--- src/rtl/seq_multiplier.sv ---
// ---------------------------------------------------------------------------
// seq_multiplier
//
// Sequential shift-add multiplier with optional two's-complement operation.
// One operand bit is consumed per CALC cycle, so a multiplication takes
// WIDTH+1 cycles from the accepting edge to the visible done pulse. The
// operation runs on magnitudes, and the sign is applied once at the end.
//
// Parameters:
//   WIDTH        operand width in bits (2..32)
//
// Ports:
//   clk          rising-edge clock
//   rst          asynchronous active-high reset; aborts any operation
//   start        request, accepted only in IDLE or DONE
//   signed_mode  1 = two's-complement operands/product, sampled with start
//   a            multiplicand, sampled with start
//   b            multiplier, sampled with start
//   busy         high while a multiplication is in progress
//   done         one-cycle pulse, product valid
//   product      2*WIDTH-bit result, held until the next result is written
// ---------------------------------------------------------------------------
module seq_multiplier #(
    parameter int WIDTH = 4
) (
    input  logic                 clk,
    input  logic                 rst,
    input  logic                 start,
    input  logic                 signed_mode,
    input  logic [WIDTH-1:0]     a,
    input  logic [WIDTH-1:0]     b,
    output logic                 busy,
    output logic                 done,
    output logic [2*WIDTH-1:0]   product
);

    localparam int CW = $clog2(WIDTH);

    typedef enum logic [1:0] {
        IDLE = 2'd0,
        CALC = 2'd1,
        DONE = 2'd2
    } state_t;

    state_t             state;
    state_t             next_state;
    logic [CW-1:0]      count;
    logic [2*WIDTH-1:0] mcand;
    logic [WIDTH-1:0]   mplier;
    logic [2*WIDTH-1:0] acc;
    logic [2*WIDTH-1:0] acc_sum;
    logic               sign_flag;
    logic [WIDTH-1:0]   abs_a;
    logic [WIDTH-1:0]   abs_b;
    logic               accept;
    logic               last_iter;

    // A new operation is taken only when the unit is idle or just finishing,
    // so a start pulse during CALC never disturbs the running operation.
    assign accept    = start && ((state == IDLE) || (state == DONE));
    assign last_iter = (state == CALC) && (count == CW'(WIDTH - 1));

    // Magnitudes are formed in WIDTH-bit unsigned form; the most negative
    // value negates to 2^(WIDTH-1), which is still representable unsigned.
    assign abs_a = (signed_mode && a[WIDTH-1]) ? (~a + 1'b1) : a;
    assign abs_b = (signed_mode && b[WIDTH-1]) ? (~b + 1'b1) : b;

    // The accumulator value after this cycle's partial product; used both
    // for the accumulator update and, on the last iteration, for the result.
    assign acc_sum = mplier[0] ? (acc + mcand) : acc;

    // State register.
    always_ff @(posedge clk or posedge rst) begin
        if (rst) begin
            state <= IDLE;
        end else begin
            state <= next_state;
        end
    end

    // Next-state logic: IDLE waits for start, CALC runs WIDTH iterations,
    // DONE either chains straight into the next operation or returns idle.
    always_comb begin
        next_state = state;
        case (state)
            IDLE: begin
                if (start) begin
                    next_state = CALC;
                end
            end
            CALC: begin
                if (count == CW'(WIDTH - 1)) begin
                    next_state = DONE;
                end
            end
            DONE: begin
                if (start) begin
                    next_state = CALC;
                end else begin
                    next_state = IDLE;
                end
            end
            default: begin
                next_state = IDLE;
            end
        endcase
    end

    // Datapath: operands and sign are captured on accept, then each CALC
    // cycle adds the shifted multiplicand when the multiplier LSB is set.
    // The product register is written only on the transition into DONE,
    // so the previous result stays readable while a new one is computed.
    always_ff @(posedge clk or posedge rst) begin
        if (rst) begin
            count     <= '0;
            mcand     <= '0;
            mplier    <= '0;
            acc       <= '0;
            sign_flag <= 1'b0;
            product   <= '0;
        end else if (accept) begin
            count     <= '0;
            mcand     <= {{WIDTH{1'b0}}, abs_a};
            mplier    <= abs_b;
            acc       <= '0;
            sign_flag <= signed_mode & (a[WIDTH-1] ^ b[WIDTH-1]);
        end else if (state == CALC) begin
            acc    <= acc_sum;
            mcand  <= mcand << 1;
            mplier <= mplier >> 1;
            count  <= count + 1'b1;
            if (last_iter) begin
                product <= sign_flag ? (~acc_sum + 1'b1) : acc_sum;
            end
        end
    end

    // Status outputs are registered copies of the state, one cycle behind.
    // This places busy over the WIDTH cycles following the accepting edge
    // and the done pulse in the cycle after, and guarantees they never
    // overlap even when operations are chained back to back.
    always_ff @(posedge clk or posedge rst) begin
        if (rst) begin
            busy <= 1'b0;
            done <= 1'b0;
        end else begin
            busy <= (state == CALC);
            done <= (state == DONE);
        end
    end

endmodule

--- config.mk ---
export PLATFORM = ihp-sg13g2
export DESIGN_NAME = seq_multiplier
export DESIGN_NICKNAME = d
export VERILOG_FILES = /design/src/rtl/seq_multiplier.sv
export SDC_FILE = /design/constraint.sdc
export NUM_CORES = 1
export LEC_CHECK = 0
export BUFFER_PORTS_ARGS = -buffer_cell sg13g2_buf_2
export CORE_MARGIN = 20
export CORE_UTILIZATION = 45
export DETAILED_ROUTE_END_ITERATION = 12
export SYNTH_ARGS = -nofsm -noshare
export SYNTH_HDL_FRONTEND = slang
export SYNTH_SLANG_ARGS = --single-unit
--- constraint.sdc ---
create_clock -name clk -period 1.8 [get_ports clk]
set_input_delay 0.36 -clock clk [delete_from_list [all_inputs] [get_ports clk]]
set_output_delay 0.36 -clock clk [all_outputs]
set_load 0.02 [all_outputs]
==> results.md, run 1 <==
* Status: finished, final reports clean
* Number of distinct standard cells referenced by the synthesized netlist at 28
* Initial antenna violation count at 0
* Maximum buffer depth of the clock tree at 2
* Starting density of the core at 46.8%
* Kind of capture point of the worst setup path: flip-flop
* Gate Count Post-Synth at 262
* Pwr per Cell Area at 769 nW/um^2
* Final worst path period need at 1720 ps
* Yosys top cell area share at 42.9%
* Drt drc at 0
* Remaining antenna violation count after routing at 0
* Share of the clock period used by the worst path at 95.3%
* Post-synthesis compound-gate area fraction at 17.4%
* Total number of tap cells at 0
* Multiplexer share of the synthesized area at 1.36%
* Syn nets at 274
* Final Wtd Congestion at 0.490
* Internal reg-to-reg setup slack at 80 ps
* Final clock skew at 4.83 ps
* Sequential-to-total area share from yosys stat at 42.9%
* Number of hold buffers added after CTS at 0
* Detailed Route Iter0 Violations at 89
* Critical path startpoint category: flip-flop
* Most used flip-flop cell after synthesis: sg13g2_dfrbpq_1
* Standard cell core area at 8530 sq um
* Placement Cell Area at 4200 sq um
* Xor-xnor portion of the synthesized cell area at 7.26%
* Cell at the root of the clock tree: sg13g2_buf_4
* Maximum number of pins on one net before global-route repair at 9
* Final Hold Viols at 0
* DIE WIDTH at 134 microns
* Footprint of the multi-input gates at 2000 sq um
* Number of port buffers at 21
* Total of endpoints with negative setup slack in the final report at 0
* Metal3 demand-to-capacity share in global routing at 8.58%
* Vias in the first global route at 1971
* Count of clock tree sinks at 35
* Top post-synthesis cells by area: sg13g2_dfrbpq_1 43%, sg13g2_o21ai_1 7.5%, sg13g2_a22oi_1 4.9%, sg13g2_nand2_1 4.7%, sg13g2_xnor2_1 4.4%
* Die Footprint at 18000 sq um
* GRT Metal4 Usage at 0%
* Number of violations of the max-capacitance limit at 0
* Number of antenna repair diodes at 0
* Max-fanout violation count at 0
* Total via count after detailed routing at 1947
* Required time of the critical path at 1910 ps
* Final Util at 51.7%
* Largest area contributor in the synthesized netlist: sg13g2_dfrbpq_1
* IR Drop Worst-Case VDD at 0.00452 V
* Post-Synthesis Mean Instance Area at 15.3 sq um
* Metal2 layer usage reported by global route at 14.0%
* TritonCTS Buffers at 9
* CTS H-Tree Depth at 3
* Hold/Removal Path Class: flip-flop to flip-flop
* Max-slew headroom at 89.8%
* Overall routed net length at 6790 microns
* Filler Cells Inserted at 525
* CTS tree: built
* Critical Path AT at 1830 ps
* Total power at 0.00339 W
* Max Fanout on Critical Path at 6
* Nets@finish at 325
* Area overhead of the layout relative to synthesis at 10.3%
* Routed WL per cell at 21.5 microns
* Layer with the highest usage: Metal2
* Latest clock arrival within the worst-skew pair at 230 ps
* Vias/cell at 6.16
* Synthesis warning total at 1
* Number of top-level design ports at 22
* Worst Path Class, Setup: flip-flop to flip-flop
* Fraction of the mapped netlist area in simple logic gates at 24.1%
* Peak Freq at 583 MHz
* Grt ovf at 0
* Least-Margin Pin Slew at 256 ps
* Register area at 1720 sq um
* Post-synthesis instance area at 4000 sq um
* # placed instances at 296
* Global-route wire length before repair at 10900 microns
* Worst slack after detailed placement at 30.2 ps
* 1st-pass router iterations at 4
* Max Slew Vio Count at 0
* Combinational family with the most area after synthesis: simple AND/OR/NAND/NOR gates
* Core Rows at 24
* Final setup margin at 84.2 ps
* Vertical extent of the die at 134 microns
* Estimated wirelength of the detail-placed design at 5230 microns
* Non-filler instance count after layout at 316
* Post-synthesis sequential element count at 35
* Leakage Power at 272 nW
* Clock slew at reported path FFs at 40 ps
* Global Route Usage Sum at 5.47%
* Fraction of final layout cells with drive strength greater than 1 at 12.3%
* Cell area after layout at 4410 sq um
-- area by class of cell --
class	instances	share of cell area [%]
Clock buffer	9	2.96
Sequential cell	35	39.0
Inverter	17	2.10
Clock inverter	5	0.617
Multi-Input combinational cell	197	45.4
Timing Repair Buffer	53	9.95
-- metrics by stage --
stage	hold WS, ps	setup TNS, ps
final	278	0
after global routing	284	-27.0
after CTS	282	0
after detailed placement	262	0
after global placement	267	0
after floorplan	250	0
-- synth_stat cells, types with 3 or more instances --
master	count
sg13g2_dfrbpq_1	35
sg13g2_o21ai_1	33
sg13g2_nand2_1	26
sg13g2_a22oi_1	18
sg13g2_inv_1	17
sg13g2_nor2_1	14
sg13g2_xnor2_1	12
sg13g2_buf_1	10
sg13g2_and2_1	9
sg13g2_nand3_1	9
sg13g2_nand2b_1	8
sg13g2_nor3_1	8
sg13g2_or2_1	8
sg13g2_xor2_1	8
sg13g2_a21o_1	7
sg13g2_a21oi_1	6
sg13g2_nor2b_1	6
sg13g2_or3_1	5
sg13g2_a221oi_1	4
sg13g2_or4_1	4
sg13g2_mux2_1	3
sg13g2_nor4_1	3
-- what timing repair did --
item | 4_1_cts | 5_1_grt
setup buffers | 0 | 6
setup endpoints to repair | 0 | 3
gates resized for setup | 0 | 3
-- routing by layer --
metal,wire [microns],vias up
Metal1,-,1042
Metal3,2930,19
Metal2,3730,886
Metal5,0,-
Metal4,129,0
-- path summary, 6_finish.rpt --
check	from	to	depth (start not counted)
max in group asynchronous	rst	acc[3]	4
min	state[1]	done	1
min reg2reg	state[1]	done	1
max reg2reg	mcand[1]	product[7]	11
max	mcand[1]	product[7]	11
min in group asynchronous	rst	product[5]	2
-- worst max-delay path, stage by stage (launching register included) --
cell and delay (ps):
sg13g2_dfrbpq_2 210, sg13g2_a22oi_1 140, sg13g2_o21ai_1 140, sg13g2_buf_1 110, sg13g2_buf_2 80, sg13g2_a21o_1 100
sg13g2_nand3_1 90, sg13g2_xnor2_1 120, sg13g2_or4_1 270, sg13g2_or2_1 140, sg13g2_or4_1 160, sg13g2_nand3_1 40
-- power breakdown --
part	internal (W)	total, W	switching (W)
logic	0.000586	0.00135	0.000769
registers	0.00148	0.00166	0.000176
clock network	0.000191	0.000379	0.000188
-- cells in the final DEF (no fill, tap or decap), types with 5 or more instances in the layout --
cell type,instances
sg13g2_and2_1,9
sg13g2_nand2b_1,8
sg13g2_nand2_1,26
sg13g2_nand3_1,9
sg13g2_o21ai_1,33
sg13g2_a21o_1,7
sg13g2_a22oi_1,18
sg13g2_nor3_1,8
sg13g2_or2_1,8
sg13g2_buf_1,26
sg13g2_nor2b_1,6
sg13g2_or3_1,5
sg13g2_buf_4,10
sg13g2_nor2_1,14
sg13g2_inv_1,22
sg13g2_xnor2_1,12
sg13g2_dfrbpq_1,33
sg13g2_buf_2,26
sg13g2_xor2_1,8
sg13g2_a21oi_1,6
-- sequential cells by signal, indices dropped and copies added, names as in the netlist --
name,flops
product,8
mcand,8
state,2
done,1
acc,8
busy,1
sign_flag,1
mplier,4
count,2
-- cell families after synthesis --
kind of cell    after synthesis
compound gates               68
mux                           3
buf+inv                      30
xor+xnor                     20
flops                        35
simple gates                106
(Power assumes the default switching activity.)
==> run 2: changes to the inputs <==
Settings changed: CORE_ASPECT_RATIO set to 0.8.
==> results.md, run 2 (synthesized netlist as in run 1, its figures left out) <==
* Vias/cell at 6.14 (-0.29%)
* Final clock skew at 3.81 ps (-1.02 ps)
* Origin of the critical flop-to-flop path: mcand[1]
* Overall routed net length at 6670 microns (-1.7%)
* Vias in the first global route at 1973 (+0.10%)
* Beginning of the worst hold path: state[1]
* Cell at the root of the clock tree: sg13g2_buf_4
* Number of hold buffers added after CTS at 0 (unchanged)
* Area overhead of the layout relative to synthesis at 9.53%
* Pwr per Cell Area at 768 nW/um^2 (-0.15%)
* Clock slew at reported path FFs at 40 ps (about the same)
* TritonCTS Buffers at 9 (unchanged)
* DIE WIDTH at 145 microns (+8.3%)
* Most used cells in the layout excluding fill and tap cells: 33 x sg13g2_o21ai_1, 33 x sg13g2_dfrbpq_1, 27 x sg13g2_buf_1
* Vertical extent of the die at 124 microns (-7.4%)
* Core Rows at 21 (-13%)
* Least-Margin Pin Slew at 272 ps (+16.8 ps)
* Latest clock arrival within the worst-skew pair at 220 ps (about the same)
* Max Slew Vio Count at 0 (unchanged)
* Standard cell core area at 8340 sq um (-2.2%)
* Final Hold Viols at 0 (unchanged)
* Total of endpoints with negative setup slack in the final report at 0 (unchanged)
* Worst Path Class, Setup: flip-flop to flip-flop
* Worst r2r path cells at 9 (-2)
* Leakage Power at 263 nW (-3.3%)
* Starting density of the core at 47.9% (+1.1 points)
* Estimated wirelength of the detail-placed design at 5180 microns (-1.1%)
* Number of violations of the max-capacitance limit at 0 (unchanged)
* Number of port buffers at 21 (unchanged)
* Grt ovf at 0 (unchanged)
* Required time of the critical path at 1900 ps (about the same)
* Global Route Usage Sum at 5.30% (-0.17 points)
* Die Footprint at 18100 sq um (+0.26%)
* IR Drop Worst-Case VDD at 0.00711 V (+57%)
* Filler Cells Inserted at 506 (-3.6%)
* CTS tree: built
* CTS H-Tree Depth at 3 (unchanged)
* Kind of capture point of the worst setup path: flip-flop
* FF-to-FF End: product[7]
* Fraction of final layout cells with drive strength greater than 1 at 11.5% (-0.84 points)
* Global-route wire length before repair at 11300 microns (+2.9%)
* Routed WL per cell at 21.3 microns (-0.80%)
* Number of top-level design ports at 22 (unchanged)
* Largest regs: acc x8, mcand x8, product x8
* Total via count after detailed routing at 1923 (-1.2%)
* Hold EP: done
* Internal reg-to-reg setup slack at 90 ps (about the same)
* Drt drc at 0 (unchanged)
* Post-Route Setup TNS at 0 ps (unchanged)
* Remaining antenna violation count after routing at 0 (unchanged)
* Cells on Worst Hold Path at 1 (unchanged)
* Critical Path AT at 1820 ps (about the same)
* Max Fanout on Critical Path at 5 (-1)
* Detailed Route Iter0 Violations at 124 (+39%)
* 1st-pass router iterations at 4 (unchanged)
* Total number of tap cells at 0 (unchanged)
* Critical path startpoint category: flip-flop
* Status: finished, final reports clean
* Maximum buffer depth of the clock tree at 2 (unchanged)
* Max-slew headroom at 89.1% (-0.67 points)
* Share of the clock period used by the worst path at 95.2% (-0.15 points)
* Final Wtd Congestion at 0.480 (-2.1%)
* Final worst path period need at 1710 ps (-2.67 ps)
* Initial antenna violation count at 0 (unchanged)
* Nets@finish at 322 (-0.92%)
* Count of clock tree sinks at 35 (unchanged)
* Peak Freq at 584 MHz (+0.16%)
* Max-fanout violation count at 0 (unchanged)
* Number of antenna repair diodes at 0 (unchanged)
* Final Util at 52.5% (+0.79 points)
* Maximum number of pins on one net before global-route repair at 9 (unchanged)
* Hold/Removal Path Class: flip-flop to flip-flop
==> run 2: cell types whose count changed in the layout (fill, tap and decap cells not counted), sizes merged <==
cell	change
buf	-3
==> run 2: worst max-delay path by stage <==
stage / start / endpoint / depth (start not counted)
2_1_floorplan: acc[1] / product[7] / 10
3_3_place_gp: acc[1] / product[7] / 9
3_5_place_dp: acc[1] / product[7] / 9
4_1_cts: acc[1] / product[7] / 9
5_1_grt: mcand[1] / product[7] / 9
6_report: mcand[1] / product[7] / 9
==> run 2: repair_timing <==
item / 4_1_cts / 5_1_grt
hold endpoints to repair: 0 / 0
setup endpoints to repair: 0 / 2
setup buffers: 0 / 2
gates resized for setup: 0 / 3
==> run 2: stage by stage <==
step           instance area (sq um)  hold WS (ps)  total power [W]  worst slack [ps]  cells
4_1_cts                         4360           271          0.00337              73.1    311
6_report                        4380           270          0.00336              86.9    313
5_1_grt                         4380           285          0.00360             -2.19    313
3_5_place_dp                    4200           259          0.00299              88.9    297
2_1_floorplan                   4000           250          0.00269               122    262
3_3_place_gp                    4200           259          0.00298               132    297
==> run 2: layer usage <==
layer / GRT usage (%) / wire [microns] / vias up
Metal1: - / - / 1044
Metal4: 0 / 126 / 2
Metal3: 9.24 / 3180 / 30
Metal2: 12.3 / 3340 / 847
Metal5: 0 / 31 / -
==> run 2: layout make-up <==
| cell class | count | area (sq um) | area share, % |
|---|---|---|---|
| Timing Repair Buffer | 50 | 405 | 9.24 |
| Multi-Input combinational cell | 197 | 2000 | 45.8 |
| Sequential cell | 35 | 1720 | 39.2 |
| Clock inverter | 5 | 27.2 | 0.622 |
| Inverter | 17 | 92.5 | 2.11 |
| Clock buffer | 9 | 131 | 2.98 |
==> run 2: power breakdown <==
group / switching (W) / internal (W)
logic: 0.000765 / 0.000571
registers: 0.000172 / 0.00148
clock network: 0.000180 / 0.000191
==> run 2: worst max-delay path: stages (launching register included) <==
cell,delay [ps]
sg13g2_dfrbpq_2,190
sg13g2_a22oi_1,190
sg13g2_o21ai_1,170
sg13g2_and2_2,140
sg13g2_a221oi_1,180
sg13g2_or4_1,150
sg13g2_mux2_1,190
sg13g2_xnor2_1,140
sg13g2_or4_1,210
sg13g2_nand3_1,40
